### config.mk
export PLATFORM = ihp-sg13g2
export DESIGN_NAME = safe_entry_ctrl
export DESIGN_NICKNAME = d
export VERILOG_FILES = /design/src/rtl/safe_pkg.sv /design/src/rtl/safe_entry_ctrl_confirm_debouncer.sv /design/src/rtl/safe_entry_ctrl.sv
export SDC_FILE = /design/constraint.sdc
export NUM_CORES = 1
export LEC_CHECK = 0
export ABC_CLOCK_PERIOD_IN_PS = 2350
export BUFFER_PORTS_ARGS = -buffer_cell sg13g2_buf_2
export CORE_MARGIN = 35
export CORE_UTILIZATION = 53
export DETAILED_ROUTE_END_ITERATION = 8
export PLACE_DENSITY = 0.75
export SLEW_MARGIN = 20
export SYNTH_ARGS = -nofsm -noshare
export SYNTH_HDL_FRONTEND = slang
export SYNTH_HIERARCHICAL = 1
export SYNTH_SLANG_ARGS = --single-unit
### constraint.sdc
create_clock -name clk -period 2.35 [get_ports clk]
set_clock_uncertainty 0.2 [all_clocks]
set_input_delay 0.1175 -clock clk [delete_from_list [all_inputs] [get_ports clk]]
set_output_delay 0.1175 -clock clk [all_outputs]
set_load 0.02 [all_outputs]
### src/rtl/safe_pkg.sv
// safe_pkg: shared FSM states and constants for the safe entry front-end
package safe_pkg;
   typedef enum logic [1:0] {COLLECT, SUBMIT, WAIT_RESULT, LOCKOUT} state_t;
   localparam logic [3:0] CANCEL_KEY = 4'hF;
   localparam int CODE_W = 16;
   localparam int DIGITS = 4;
endpackage

### src/rtl/safe_entry_ctrl_confirm_debouncer.sv
// confirm_debouncer: 2-flop synchronizer, stability counter and rising-edge press strobe
module confirm_debouncer #(
   parameter int DEBOUNCE_CYCLES = 500000
) (
   input  logic clk,
   input  logic reset,
   input  logic confirm,
   output logic press
);
   localparam int CW = $clog2(DEBOUNCE_CYCLES + 1);
   logic [1:0] sync;
   logic db, db_q;
   logic [CW-1:0] cnt;
   always_ff @(posedge clk or posedge reset)
      if (reset) begin
         sync <= '0;
         db   <= 1'b0;
         db_q <= 1'b0;
         cnt  <= '0;
      end else begin
         sync <= {sync[0], confirm};
         db_q <= db;
         if (sync[1] == db) cnt <= '0;
         else if (cnt == CW'(DEBOUNCE_CYCLES - 1)) begin
            db  <= sync[1];
            cnt <= '0;
         end else cnt <= cnt + CW'(1);
      end
   assign press = db & ~db_q;
endmodule

### src/rtl/safe_entry_ctrl.sv
// safe_entry_ctrl: passcode entry sequencer for the safe core; SAFE_ENTRY_TIMEOUT_EN enables the partial-entry timeout
module safe_entry_ctrl
   import safe_pkg::*;
#(
   parameter int DEBOUNCE_CYCLES = 500000,
   parameter int TIMEOUT_CYCLES  = 100000000,
   parameter int MAX_FAIL        = 3,
   parameter int LOCKOUT_CYCLES  = 250000000
) (
   input  logic              clk,
   input  logic              reset,
   input  logic              confirm,
   input  logic [3:0]        keypad,
   output logic [CODE_W-1:0] code,
   output logic              code_valid,
   input  logic              code_ready,
   input  logic              result_valid,
   input  logic              result_ok,
   output logic [CODE_W-1:0] entry_digits,
   output logic [2:0]        digit_cnt,
   output logic              locked,
   output logic [1:0]        fail_cnt,
   output logic              timeout
);
   localparam int LW = $clog2(LOCKOUT_CYCLES + 1);
   state_t state, state_n;
   logic press, expire, verdict;
   logic [3:0] key_s1, key_s2;
   logic [LW-1:0] lock_cnt;
   confirm_debouncer #(.DEBOUNCE_CYCLES(DEBOUNCE_CYCLES)) u_deb (
      .clk(clk), .reset(reset), .confirm(confirm), .press(press)
   );
   assign verdict = state == WAIT_RESULT && result_valid;
   always_comb begin
      state_n = state;
      case (state)
         COLLECT:     if (press && key_s2 != CANCEL_KEY && digit_cnt == 3'(DIGITS - 1)) state_n = SUBMIT;
         SUBMIT:      if (code_ready) state_n = WAIT_RESULT;
         WAIT_RESULT: if (result_valid) state_n = (!result_ok && fail_cnt == 2'(MAX_FAIL - 1)) ? LOCKOUT : COLLECT;
         LOCKOUT:     if (lock_cnt <= LW'(1)) state_n = COLLECT;
         default:     state_n = COLLECT;
      endcase
   end
   always_ff @(posedge clk or posedge reset)
      if (reset) state <= COLLECT;
      else state <= state_n;
   always_ff @(posedge clk or posedge reset)
      if (reset) begin
         key_s1       <= '0;
         key_s2       <= '0;
         entry_digits <= '0;
         digit_cnt    <= '0;
         fail_cnt     <= '0;
         lock_cnt     <= '0;
      end else begin
         key_s1 <= keypad;
         key_s2 <= key_s1;
         if (state == COLLECT && press) begin
            if (key_s2 == CANCEL_KEY) begin
               entry_digits <= '0;
               digit_cnt    <= '0;
            end else begin
               entry_digits[{~digit_cnt[1:0], 2'b00} +: 4] <= key_s2;
               digit_cnt <= digit_cnt + 3'd1;
            end
         end else if (expire || verdict) begin
            entry_digits <= '0;
            digit_cnt    <= '0;
         end
         if (verdict) fail_cnt <= result_ok ? 2'd0 : (fail_cnt == 2'd3 ? fail_cnt : fail_cnt + 2'd1);
         else if (state == LOCKOUT && state_n == COLLECT) fail_cnt <= '0;
         if (state != LOCKOUT && state_n == LOCKOUT) lock_cnt <= LW'(LOCKOUT_CYCLES);
         else if (lock_cnt != '0) lock_cnt <= lock_cnt - LW'(1);
      end
`ifdef SAFE_ENTRY_TIMEOUT_EN
   localparam int TW = $clog2(TIMEOUT_CYCLES + 1);
   logic [TW-1:0] idle_cnt;
   logic partial;
   assign partial = state == COLLECT && digit_cnt != 3'd0 && digit_cnt != 3'(DIGITS);
   assign expire  = partial && !press && idle_cnt == TW'(TIMEOUT_CYCLES - 1);
   always_ff @(posedge clk or posedge reset)
      if (reset) begin
         idle_cnt <= '0;
         timeout  <= 1'b0;
      end else begin
         timeout  <= expire;
         idle_cnt <= (!partial || press || expire) ? '0 : idle_cnt + TW'(1);
      end
`else
   assign expire  = 1'b0;
   assign timeout = 1'b0;
`endif
   assign code_valid = state == SUBMIT;
   assign code       = code_valid ? entry_digits : '0;
   assign locked     = state == LOCKOUT;
endmodule

Word-level counts from Yosys, hierarchy flattened
Index checks and enable logic that the tools add are counted.

word-level totals
  word-level logic and storage cells = 74
  register bits after elaboration = 82

cells by class
  eq/ne operators = 13
  bitwise logic cells = 4
  reductions and logical operators = 16
  add/subtract/negate cells = 5
  muxes and demuxes = 22
  magnitude comparators = 1
  shifts and indexed selects = 2

operators by type and width
  kind                      count
  $mux W16                  4
  $mux W28                  2
  $mux W19                  2
  $le A28 B1 Y1 const B     1
  $reduce_bool A28 Y1       1
  $sub A28 B1 Y28 const B   1
  $add A19 B1 Y19 const B   1
  $eq A19 B19 Y1 const B    1
  $mux W2                   9
  $bwmux W16                1
  $shift A4 B6 Y16 const A  1
  $shiftx A4 B6 Y16         1
  $eq A2 B2 Y1 const B      5
  $mux W3                   3
  $pmux W2 S4               1
  $logic_and A1 B1 Y1       7
  $neg A4 Y6                1
  $reduce_bool A2 Y1        3
  $eq A4 B4 Y1 const B      1
  $logic_not A2 Y1          2
  $ne A4 B4 Y1 const B      1
  $reduce_and A2 Y1         2
  $add A3 B1 Y3 const B     1
  $eq A3 B2 Y1 const B      1
  9 further kinds           10

Depth between registers and ports, before layout
Gate-level depths: netlist (run 1).

  depth after elaboration = 10
  mapped depth = 7
  gate-level depth less buffers = 6

Cells and area by module
The synthesis (run 1) kept the hierarchy.

modules (own cells, without submodules)
  module             cells each  area each (µm²)  instances
  safe_entry_ctrl    295         5152.9           1
  confirm_debouncer  108         1977.7           1

Least setup slack after synthesis (run 1)
Ideal clock, no wire load.

  kind = register to register
  from = register lock_cnt[20]
  to = register lock_cnt[14]
  clock period less this slack = 1.453 ns
  setup time = 0.122 ns
  data arrival time = 1.131 ns
  data required time = 2.028 ns
  path slack = 0.897 ns
  cell stages (with the launch flop) = 7
  cell sequence = dfrbpq_1 > nor4_2 > nand3_1 > buf_4 > o21ai_1 > or3_1 > mux2_1

on the way
  cells in the longest elaborated chain, start to end = 6
  elaborated cells on any way between the ends = 8
  those cells by class = 1 x order compare; 1 x eq/ne; 3 x mux; 3 x reduce/logical

RTL lines
  item                                            RTL line               RTL
  start: declaration                              safe_entry_ctrl.sv:29  logic [LW-1:0] lock_cnt;
  start signal: assignment                        safe_entry_ctrl.sv:72  if (state != LOCKOUT && state_n == LOCKOUT) lock_cnt <= LW'(LOCKOUT_CYCLES);
  start signal: assignment                        safe_entry_ctrl.sv:73  else if (lock_cnt != '0) lock_cnt <= lock_cnt - LW'(1);
  $le A28 B1 Y1                                   safe_entry_ctrl.sv:40  LOCKOUT: if (lock_cnt <= LW'(1)) state_n = COLLECT;
  $mux W2                                         safe_entry_ctrl.sv:40
  $pmux W2 S4                                     safe_entry_ctrl.sv:36  case (state)
  $eq A2 B2 Y1                                    safe_entry_ctrl.sv:72
  $logic_and A1 B1 Y1                             safe_entry_ctrl.sv:72
  $mux W28 or $reduce_bool A2 Y1 (tied branches)  -

Several ways; a longest one is shown, not always the timed one.
A chain may end at the register's enable or synchronous reset.

Worst setup path in the final report (run 1)
  from = register lock_cnt[7]
  to = register fail_cnt[1]

on the way
  cells in the longest elaborated chain, start to end = 7

RTL lines
  item                                 RTL line               RTL
  $le A28 B1 Y1                        safe_entry_ctrl.sv:40
  $mux W2                              safe_entry_ctrl.sv:40
  $pmux W2 S4                          safe_entry_ctrl.sv:36
  $logic_not A2 Y1                     safe_entry_ctrl.sv:71  else if (state == LOCKOUT && state_n == COLLECT) fail_cnt <= '0;
  $logic_and A1 B1 Y1                  safe_entry_ctrl.sv:71
  $reduce_bool A2 Y1 (no source line)  -
  $reduce_and A2 Y1 (no source line)   -
  end signal: assignment               safe_entry_ctrl.sv:70  if (verdict) fail_cnt <= result_ok ? 2'd0 : (fail_cnt == 2'd3 ? fail_cnt : fail_cnt + 2'd1);
  end: declaration                     safe_entry_ctrl.sv:22  output logic [1:0] fail_cnt,

Every way passes these cells.

==> summary.md, run 1 <==
| Metric | Value |
|---|---|
| Outcome | finished, violations left |
| Failing checks | negative hold slack, max-fanout violations |
| Max cap viols | 0 |
| Setup WS post-layout | 0.426 ns |
| Cell area after layout | 8360 sq um |
| Post-synthesis simple-gate area fraction | 27.5% |
| Grt total ovfl | 0 |
| XOR/XNOR share of the synthesized area | 4.68% |
| CTS H-Tree Depth | 4 |
| TritonRoute pass-1 iters | 4 |
| # clock sinks | 82 |
| Synthesized Nets | 413 |
| Final count of negative-setup-slack endpoints | 0 |
| Hold slack | -0.00173 ns |
| Antenna cells | 0 |
| Largest net degree at the start of global routing | 17 |
| Main combinational cell family by area after synthesis | simple AND/OR/NAND/NOR gates |
| Worst EP arrival | 1.94 ns |
| Type of origin of the critical path | flip-flop |
| Pre-CTS setup slack | 0.731 ns |
| CTS tree | done |
| Core region area | 12700 sq um |
| Via density per instance | 6.28 |
| Portion of netlist area occupied by mux cells | 0.509% |
| Max-fanout violation count | 1 |
| Layout Nets | 509 |
| Metal2 wire length | 6510 um |
| Placed cell count | 466 |
| Total power | 3.15 mW |
| Postcts setup bufs | 0 |
| Die area | 34600 sq um |
| Worst setup EP type | flip-flop |
| Maximum clock frequency | 520 MHz |
| YS warnings | 4 |
| Area after DPL | 7660 sq um |
| Critical Path Fanout Max | 8 |
| Final core occ | 65.9% |
| I/O Buffers | 48 |
| First-pass GRT wire length | 20200 um |
| Total CTS buffers | 17 |
| Row cnt | 29 |
| Initial DRC Count | 122 |
| Mapped cell area | 7130 sq um |
| Initial Util | 56.2% |
| Synth top area share | 56.3% |
| Compound-Gate Fraction of Synth Area | 8.70% |
| DR WL Metal4 | 313 um |
| Crit path time final | 1.92 ns |
| Vias in the first global route | 3196 |
| Distinct cells, synth | 32 |
| IO Pins | 50 |
| Seq/Total Area, Yosys | 56.3% |
| Global Route Usage Sum | 5.07% |
| RePlAce Congestion | 0.537 |
| Worst vdd ir | 4320 uV |
| CP Cell Sequence | nor4_2 -> and4_1 -> nand4_1 -> a22oi_1 -> o21ai_1 -> dlygate4sd3_1 |
| Max-slew violations | 0 |
| Leak | 323 nW |
| Required time at the worst-slack endpoint | 2.37 ns |
| Slowest CP cell | dlygate4sd3_1 |
| Final Hold Viols | 2 |
| Pwr dens | 377 nW/um^2 |
| Vias | 3208 |
| Yosys reg bits | 82 |
| # DRC | 0 |
| WS Path Type | reg -> reg |
| Chip Width | 186 um |
| Metal3 wire length | 5950 um |
| Antenna-violating nets left | 0 |
| Synth Instances | 403 |
| RSZ-0062 raised after global routing | false |
| Worst slew pin tran | 0.338 ns |
| Die Y | 186 um |
| CTS max path bufs | 2 |
| CTS root buf | buf_4 |
| Initial antenna violation count | 0 |
| Setup TNS | 0 ns |
| Synth area leaders | dfrbpq_1 (56%), o21ai_1 (6.0%), nand2_1 (4.9%) |
| Clk pin slew, worst setup/hold paths | 0.03 ns |
| Fin cells | 511 |
| Num tapcells | 0 |
| Routed WL | 12800 um |
| Routed len/inst | 25.0 um |
| Synth-to-Final Area Change | 17.2% |
| Hpwl dp | 9790 um |
| CP peak stage delay | 0.38 ns |
| Hold Path Class | reg -> reg |
| Final Cycle Share | 81.9% |
| Slew Limit Headroom | 86.5% |
| Mean post-synth cell area | 17.7 sq um |
| Worst-Skew Late Latency | 0.33 ns |
| Share of layout cells above drive strength 1 | 15.5% |
| Area leader, netlist | dfrbpq_1 |
registers in the layout (all words and copies together) (netlist names):
| name | count |
|---|---|
| digit_cnt | 3 |
| entry_digits | 16 |
| fail_cnt | 2 |
| key_s1 | 4 |
| key_s2 | 4 |
| lock_cnt | 28 |
| state | 2 |
| u_deb/cnt | 19 |
| u_deb/db | 1 |
| u_deb/db_q | 1 |
| u_deb/sync | 2 |
final cells by class:
| cell class | count | area, sq um |
|---|---|---|
| fill | 602 | 4320 |
| sequential | 82 | 4020 |
| multi-input combinational | 299 | 2950 |
| timing repair buffer | 90 | 869 |
| clock buffer | 17 | 392 |
| clock inverter | 14 | 76.2 |
| inverter | 8 | 43.5 |
| tie | 1 | 7.26 |
path summary, 6_finish.rpt:
kind / to / cells past startpoint / slack [ns] / start
min: key_s2[2] / 0 / -0.002 / key_s1[2]
max in group asynchronous: entry_digits[14] / 6 / 1.06 / reset
max reg2reg: fail_cnt[1] / 6 / 0.43 / lock_cnt[7]
max: fail_cnt[1] / 6 / 0.43 / lock_cnt[7]
min reg2reg: key_s2[2] / 0 / -0.002 / key_s1[2]
min in group asynchronous: u_deb/sync[1] / 3 / 0.20 / reset
logic make-up (layout without fill, tap and decap cells):
logic type	Yosys count	in the layout
AOI/OAI and AO/OA	67	67
muxes	2	2
buffers and inverters	21	129
DFF	82	82
xor gates and xnor gates	23	23
and+or+nand+nor	207	207
other	1	1
synth_stat cells (all sizes together):
| cell type | instances |
|---|---|
| a21o | 3 |
| a21oi | 16 |
| a22oi | 1 |
| and2 | 19 |
| and3 | 3 |
| and4 | 3 |
| buf | 13 |
| dfrbpq | 82 |
| inv | 8 |
| mux2 | 2 |
| nand2 | 48 |
| nand2b | 7 |
| nand3 | 25 |
| nand3b | 2 |
| nand4 | 14 |
| nor2 | 35 |
| nor2b | 8 |
| nor3 | 10 |
| nor4 | 14 |
| o21ai | 47 |
| or2 | 7 |
| or3 | 8 |
| or4 | 4 |
| tielo | 1 |
| xnor2 | 13 |
| xor2 | 10 |
critical path, delay by kind of cell (launching register included):
family	cells	cell delay (ns)
AOI/OAI and AO/OA	2	0.21
and+or+nand+nor	3	0.79
DFF	1	0.23
buffers and inverters	1	0.38
report_power, final:
part	switching, mW	total, mW	internal [mW]
clock	0.369	0.900	0.531
sequential	0.0774	2.05	1.98
combinational	0.108	0.201	0.0928
total	0.554	3.15	2.60
metal layers:
layer	share of wire [%]	global-route usage, %	up-vias
Metal5	0.14	0	-
Metal1	-	-	1674
Metal4	2.4	0.0639	3
Metal2	51	12.6	1453
Metal3	46	8.09	78
cell usage in the layout, fill, tap and decap left out, types with 19 or more instances in the layout:
cell / instances
buf_1: 27
buf_2: 49
inv_1: 22
nor2_1: 35
and2_1: 19
nand2_1: 48
dfrbpq_1: 82
nand3_1: 25
o21ai_1: 47
repair_timing:
item                                   4_1_cts  5_1_grt
gates resized for setup                      0        0
hold buffers                                14        0
endpoints found under the hold margin       18        0
Note: power is estimated with default switching activity, not from simulation.
==> inputs of run 2 (changes only) <==
--- a/config.mk
+++ b/config.mk
@@ -5,12 +5,12 @@
 export SDC_FILE = /design/constraint.sdc
 export NUM_CORES = 1
 export LEC_CHECK = 0
-export ABC_CLOCK_PERIOD_IN_PS = 2350
+export ABC_CLOCK_PERIOD_IN_PS = 1700
 export BUFFER_PORTS_ARGS = -buffer_cell sg13g2_buf_2
 export CORE_MARGIN = 35
-export CORE_UTILIZATION = 53
+export CORE_UTILIZATION = 52
 export DETAILED_ROUTE_END_ITERATION = 8
-export PLACE_DENSITY = 0.75
+export PLACE_DENSITY = 0.77
 export SLEW_MARGIN = 20
 export SYNTH_ARGS = -nofsm -noshare
 export SYNTH_HDL_FRONTEND = slang
==> constraint.sdc (replaced) <==
create_clock -name clk -period 1.7 [get_ports clk]
set_clock_uncertainty 0.2 [all_clocks]
set_input_delay 0.085 -clock clk [delete_from_list [all_inputs] [get_ports clk]]
set_output_delay 0.085 -clock clk [all_outputs]
set_load 0.02 [all_outputs]
==> run 2 against run 1 <==
The flow still finishes with violations (negative hold slack, max-fanout violations). Via count up 1.5%. Hold slack better by 0.00095 ns. Register-to-register slack worse by 0.28 ns. First-iteration DRC count down 25%. Combinational power up 41%. Clock power up 39%. Worst setup slack worse by 0.28 ns. Largest power group unchanged. Highest routed layer unchanged.
==> summary.md, run 2 (synthesized netlist as in run 1, its figures left out) <==
| Metric | Value |
|---|---|
| Outcome | finished, violations left (unchanged) |
| Failing checks | negative hold slack, max-fanout violations (unchanged) |
| Share of layout cells above drive strength 1 | 15.6% (was 15.5%) |
| Grt total ovfl | 0 (unchanged) |
| CTS tree | done (unchanged) |
| Worst EP arrival | 1.27 ns (was 1.94 ns) |
| I/O Buffers | 48 (unchanged) |
| Critical Path Fanout Max | 8 (unchanged) |
| Die Y | 187 um (was 186 um) |
| Postcts setup bufs | 0 (unchanged) |
| Routed WL | 12600 um (was 12800 um) |
| Chip Width | 187 um (was 186 um) |
| Num tapcells | 0 (unchanged) |
| IO Pins | 50 (unchanged) |
| Top flop regs | lock_cnt x28, u_deb/cnt x19, entry_digits x16 (unchanged) |
| Global Route Usage Sum | 4.86% (was 5.07%) |
| Setup TNS | 0 ns (unchanged) |
| Comb pwr share | 6.5% (was 6.4%) |
| RSZ-0062 raised after global routing | false (unchanged) |
| Max reg flops | 28 (unchanged) |
| Antenna-violating nets left | 0 (unchanged) |
| Max cap viols | 0 (unchanged) |
| Type of origin of the critical path | flip-flop (unchanged) |
| Row cnt | 30 (was 29) |
| Top reg by flops | lock_cnt (unchanged) |
| Crit path time final | 1.55 ns |
| CTS max path bufs | 2 (unchanged) |
| Hold_sp | u_deb/sync[0] (was key_s1[2]) |
| Largest net degree at the start of global routing | 17 (unchanged) |
| # DRC | 0 (unchanged) |
| Synth-to-Final Area Change | 18.2% (was 17.2%) |
| Hold slack | -0.000777 ns (was -0.00173 ns) |
| Final count of negative-setup-slack endpoints | 0 (unchanged) |
| Vias | 3255 (was 3208) |
| Total CTS buffers | 17 (unchanged) |
| Int Power | 3.60 mW (was 2.60 mW) |
| Final Cycle Share | 91.3% |
| RePlAce Congestion | 0.533 (was 0.537) |
| Setup WS post-layout | 0.147 ns (was 0.426 ns) |
| Metal3 wire length | 5770 um (was 5950 um) |
| P_sw | 0.771 mW (was 0.554 mW) |
| Worst slew pin tran | 0.336 ns (was 0.338 ns) |
| Routed len/inst | 24.3 um (was 25.0 um) |
| Sw frac | 17.6% (about the same) |
| Slowest CP cell | dfrbpq_1 (was dlygate4sd3_1) |
| Initial Util | 53.9% (was 56.2%) |
| R2R Setup Slk | 0.15 ns (was 0.43 ns) |
| Leak | 352 nW (was 323 nW) |
| Max-fanout violation count | 1 (unchanged) |
| Hpwl dp | 9450 um (was 9790 um) |
| Commonest non-fill, non-tap cell in the layout | dfrbpq_1 (unchanged) |
| Most frequent cells in the layout | dfrbpq_1 (82), buf_2 (50), nand2_1 (48) (was dfrbpq_1 (82), buf_2 (49), nand2_1 (48)) |
| PostCTS Resize Cnt | 0 (unchanged) |
| WS Path Type | reg -> out (was reg -> reg) |
| # clock sinks | 82 (unchanged) |
| Reg-to-reg critical path startpoint | lock_cnt[7] (unchanged) |
| Worst vdd ir | 5580 uV (was 4320 uV) |
| DR WL Metal4 | 314 um (was 313 um) |
| Hold Path Class | reg -> reg (unchanged) |
| Post-CTS Hold Buffers | 12 (was 14) |
| Core region area | 13200 sq um (was 12700 sq um) |
| Worst-Skew Late Latency | 0.33 ns (about the same) |
| Crit path top cell by count | buf_1 |
| Flop pwr share | 64.9% (was 65.1%) |
| Maximum clock frequency | 644 MHz |
| Clk pin slew, worst setup/hold paths | 0.03 ns (about the same) |
| Antenna cells | 0 (unchanged) |
| Vias in the first global route | 3258 (was 3196) |
| Pre-CTS setup slack | 0.166 ns (was 0.731 ns) |
| CTS H-Tree Depth | 4 (unchanged) |
| CTS root buf | buf_4 (unchanged) |
| First-pass GRT wire length | 19700 um (was 20200 um) |
| Layout fillers | 648 (was 602) |
| Slew Limit Headroom | 86.6% (was 86.5%) |
| Via density per instance | 6.28 (about the same) |
| Layout Nets | 516 (was 509) |
| Worst setup EP type | output pin (was flip-flop) |
| Pwr dens | 519 nW/um^2 (was 377 nW/um^2) |
| Final Hold Viols | 2 (unchanged) |
| Max-slew violations | 0 (unchanged) |
| Clock power share | 28.6% (was 28.5%) |
| Initial DRC Count | 92 (was 122) |
| Metal2 wire length | 6490 um (was 6510 um) |
| Initial antenna violation count | 0 (unchanged) |
| TritonRoute pass-1 iters | 4 (unchanged) |
| CP peak stage delay | 0.23 ns (was 0.38 ns) |
| Crit path from | state[0] (was lock_cnt[7]) |
| CP Cell Sequence | nor2b_1 -> buf_1 -> buf_1 -> and2_1 -> buf_2 (was nor4_2 -> and4_1 -> nand4_1 -> a22oi_1 -> o21ai_1 -> dlygate4sd3_1) |
| Die area | 35000 sq um (was 34600 sq um) |
| Required time at the worst-slack endpoint | 1.41 ns (was 2.37 ns) |
==> run 2: changes by cell type in the layout (fill, tap and decap cells not counted) <==
cell	change
buf_2	+1
dlygate4sd3_1	+1
buf_4	+1
buf_1	+4
==> run 2: critical path: cells and delay by family, from the launching register on <==
kind / cells / cell delay, ns
buffers and inverters: 3 / 0.45
and+or+nand+nor: 2 / 0.27
DFF: 1 / 0.23
==> run 2: through the flow <==
stage	util (%)	std cells	power, mW	instance area [sq um]	hold WS (ns)
6_report	63.7	518	4.37	8430	-0.000777
5_1_grt	63.7	518	4.52	8430	0.000793
3_3_place_gp	58.3	472	3.11	7710	-0.0233
4_1_cts	63.3	515	4.39	8380	0.000205
3_5_place_dp	58.3	472	3.13	7710	-0.0233
2_1_floorplan	-	403	3.02	7130	-0.0828
==> run 2: layer usage <==
| metal | track usage [%] | vias up | part of all wire [%] |
|---|---|---|---|
| Metal1 | - | 1698 | - |
| Metal2 | 12.0 | 1465 | 52 |
| Metal3 | 7.87 | 89 | 46 |
| Metal4 | 0 | 3 | 2.5 |
| Metal5 | 0 | - | 0.095 |
==> run 2: path summary, 6_finish.rpt <==
check,cells after the start,to
max,5,code[9]
max reg2reg,5,lock_cnt[17]
min reg2reg,0,u_deb/sync[1]
min,0,u_deb/sync[1]
min in group asynchronous,3,u_deb/cnt[12]
max in group asynchronous,5,lock_cnt[12]
==> run 2: cell type report <==
class | count | area [sq um] | area share [%]
Multi-Input combinational cell | 299 | 2950 | 35.0
Clock inverter | 14 | 76.2 | 0.904
Tie cell | 1 | 7.26 | 0.0861
Inverter | 8 | 43.5 | 0.517
Sequential cell | 82 | 4020 | 47.7
Timing Repair Buffer | 97 | 938 | 11.1
Clock buffer | 17 | 392 | 4.65
==> run 2: power by group through the flow <==
stage | registers [mW] | clock network [mW] | logic, mW
after floorplan | 2.85 | 0 | 0.171
after global placement | 2.85 | 0 | 0.255
after detailed placement | 2.86 | 0 | 0.264
after CTS | 2.84 | 1.27 | 0.283
after global routing | 2.85 | 1.35 | 0.318
final | 2.84 | 1.25 | 0.284
==> inputs of run 3 (changes only) <==
--- a/config.mk
+++ b/config.mk
@@ -6,11 +6,11 @@
 export NUM_CORES = 1
 export LEC_CHECK = 0
 export ABC_CLOCK_PERIOD_IN_PS = 1700
-export BUFFER_PORTS_ARGS = -buffer_cell sg13g2_buf_2
 export CORE_MARGIN = 35
-export CORE_UTILIZATION = 52
+export CORE_UTILIZATION = 53
 export DETAILED_ROUTE_END_ITERATION = 8
-export PLACE_DENSITY = 0.77
+export DONT_BUFFER_PORTS = 1
+export PLACE_DENSITY = 0.73
 export SLEW_MARGIN = 20
 export SYNTH_ARGS = -nofsm -noshare
 export SYNTH_HDL_FRONTEND = slang
==> run 3 against run 2 <==
The flow finishes with violations (max-fanout violations). Maximum frequency shrank 2.0%. Non-clock buffer count shrank 42. Utilization decreased by 0.15 points. Die area down 1.2%. Register-to-register slack worse by 0.03 ns. Final cell count decreased by 8.1%. Sequential power hardly changed. Sequential cell count unchanged. Clock power about the same. Critical path depth did not move. Critical path type is now reg -> reg. Highest routed layer unchanged.
==> summary.md, run 3 (synthesized netlist as in run 1, its figures left out) <==
| Metric | Value |
|---|---|
| Hold Path Class | reg -> reg (unchanged) |
| Synth-to-Final Area Change | 13.0% (was 18.2%) |
| Critical Path Fanout Max | 8 (unchanged) |
| Via density per instance | 6.46 (was 6.28) |
| Top reg by flops | lock_cnt (unchanged) |
| Routed WL | 12400 um (was 12600 um) |
| I/O Buffers | 0 (was 48) |
| Worst-Skew Late Latency | 0.34 ns (was 0.33 ns) |
| Vias | 3073 (was 3255) |
| R2R Setup Slk | 0.12 ns (was 0.15 ns) |
| Pre-CTS setup slack | 0.106 ns (was 0.166 ns) |
| # DRC | 0 (unchanged) |
| WS Path Type | reg -> reg (was reg -> out) |
| Hpwl dp | 9450 um (about the same) |
| RSZ-0062 raised after global routing | false (unchanged) |
| Worst setup EP type | flip-flop (was output pin) |
| Pwr dens | 539 nW/um^2 (was 519 nW/um^2) |
| Leak | 335 nW (was 352 nW) |
| Antenna-violating nets left | 0 (unchanged) |
| WHS Endpoint | key_s2[1] (was u_deb/sync[1]) |
| Worst hold path cell count | 0 (unchanged) |
| IO Pins | 50 (unchanged) |
| CTS tree | done (unchanged) |
| Initial Util | 56.2% (was 53.9%) |
| Worst EP arrival | 1.59 ns (was 1.27 ns) |
| Grt total ovfl | 0 (unchanged) |
| Setup TNS | 0 ns (unchanged) |
| Final Hold Viols | 0 (was 2) |
| Flop pwr share | 65.7% (was 64.9%) |
| Total CTS buffers | 17 (unchanged) |
| Max-slew violations | 0 (unchanged) |
| Comb pwr share | 5.8% (was 6.5%) |
| Clock power share | 28.5% (was 28.6%) |
| CTS max path bufs | 2 (unchanged) |
| Initial antenna violation count | 0 (unchanged) |
| CTS root buf | buf_4 (unchanged) |
| Area after DPL | 7280 sq um (was 7710 sq um) |
| Top flop regs | lock_cnt x28, u_deb/cnt x19, entry_digits x16 (unchanged) |
| Maximum clock frequency | 631 MHz (was 644 MHz) |
| Cell area after layout | 8060 sq um (was 8430 sq um) |
| Crit path time final | 1.58 ns (was 1.55 ns) |
| RePlAce Congestion | 0.535 (was 0.533) |
| Global Route Usage Sum | 4.94% (was 4.86%) |
| Final core occ | 63.6% (was 63.7%) |
| Die area | 34600 sq um (was 35000 sq um) |
| Worst slew pin tran | 0.385 ns (was 0.336 ns) |
| PostCTS Resize Cnt | 0 (unchanged) |
| Reg2Reg Capture Point | lock_cnt[17] (unchanged) |
| Die Y | 186 um (was 187 um) |
| Hold_sp | key_s1[1] (was u_deb/sync[0]) |
| # clock sinks | 82 (unchanged) |
| Largest net degree at the start of global routing | 17 (unchanged) |
| Num tapcells | 0 (unchanged) |
| Outcome | finished, violations left (unchanged) |
| CTS H-Tree Depth | 4 (unchanged) |
| Most frequent cells in the layout | dfrbpq_1 (82), nand2_1 (48), o21ai_1 (47) (was dfrbpq_1 (82), buf_2 (50), nand2_1 (48)) |
| Row cnt | 29 (was 30) |
| Total power | 4.35 mW (was 4.37 mW) |
| Vias in the first global route | 3077 (was 3258) |
| Share of layout cells above drive strength 1 | 6.72% (was 15.6%) |
| Worst vdd ir | 7780 uV (was 5580 uV) |
| P_sw | 0.757 mW (was 0.771 mW) |
| Clk pin slew, worst setup/hold paths | 0.04 ns (was 0.03 ns) |
| Required time at the worst-slack endpoint | 1.71 ns (was 1.41 ns) |
| Final Cycle Share | 93.2% (was 91.3%) |
| Core region area | 12700 sq um (was 13200 sq um) |
| Routed len/inst | 26.1 um (was 24.3 um) |
| Antenna cells | 0 (unchanged) |
| Final count of negative-setup-slack endpoints | 0 (unchanged) |
| Failing checks | max-fanout violations (was negative hold slack, max-fanout violations) |
| Type of origin of the critical path | flip-flop (unchanged) |
| Sw frac | 17.4% (was 17.6%) |
| TritonRoute pass-1 iters | 5 (was 4) |
| Commonest non-fill, non-tap cell in the layout | dfrbpq_1 (unchanged) |
| Setup WS post-layout | 0.115 ns (was 0.147 ns) |
| Slew Limit Headroom | 84.6% (was 86.6%) |
| Max cap viols | 0 (unchanged) |
| Initial DRC Count | 166 (was 92) |
| Chip Width | 186 um (was 187 um) |
| First-pass GRT wire length | 19800 um (was 19700 um) |
| Reg-to-reg critical path startpoint | lock_cnt[7] (unchanged) |
| Layout Nets | 474 (was 516) |
| Max-fanout violation count | 1 (unchanged) |
| Int Power | 3.59 mW (was 3.60 mW) |
| Max reg flops | 28 (unchanged) |
| Number of cells on the worst reg-to-reg path | 5 (unchanged) |
## run 3: changes by cell type in the layout (fill, tap and decap cells not counted), sizes merged
cell | before | now
buf | 99 | 54
dlygate4sd3 | 15 | 18
## run 3: how the worst max path moves through the flow
stage,start,end,cells after the start
2_1_floorplan,reset,digit_cnt[0],1
3_3_place_gp,lock_cnt[7],lock_cnt[21],5
3_5_place_dp,lock_cnt[7],lock_cnt[21],5
4_1_cts,lock_cnt[7],lock_cnt[21],5
5_1_grt,lock_cnt[20],lock_cnt[5],6
6_report,lock_cnt[7],lock_cnt[17],5
## run 3: repair_timing
action	CTS	global route
setup buffers	0	2
setup endpoints to repair	0	5
hold endpoints to repair	42	2
hold buffers	16	2
## run 3: routing by layer
| layer | vias to the layer above | GRT usage (%) | routed length [um] |
|---|---|---|---|
| Metal1 | 1606 | - | - |
| Metal2 | 1403 | 12.1 | 6470 |
| Metal3 | 60 | 8.06 | 5710 |
| Metal4 | 4 | 0.0511 | 238 |
| Metal5 | - | 0 | 8 |
## run 3: power by group through the flow
stage / logic (mW) / registers, mW / clock network, mW
after floorplan: 0.171 / 2.85 / 0
after global placement: 0.217 / 2.87 / 0
after detailed placement: 0.223 / 2.88 / 0
after CTS: 0.248 / 2.85 / 1.26
after global routing: 0.284 / 2.87 / 1.34
final: 0.252 / 2.86 / 1.24
## run 3: area by class of cell
cell class	count	area, sq um
clock inverter	14	76.2
clock buffer	17	392
multi-input combinational	299	2950
sequential	82	4020
tie	1	7.26
timing repair buffer	55	572
fill	623	4620
inverter	8	43.5
## run 3: critical path, cell delays in order (launching register included)
cell      delay (ns)
dfrbpq_1        0.23
nor4_2          0.23
and4_1          0.32
nand3_1         0.25
o21ai_1         0.14
nand3_1         0.10
## run 3: stage by stage
stage | hold slack (ns) | cells
3_3_place_gp | -0.0822 | 425
4_1_cts | 0.00818 | 472
5_1_grt | 0.0306 | 476
2_1_floorplan | -0.0828 | 403
6_report | 0.0255 | 476
3_5_place_dp | -0.0823 | 425
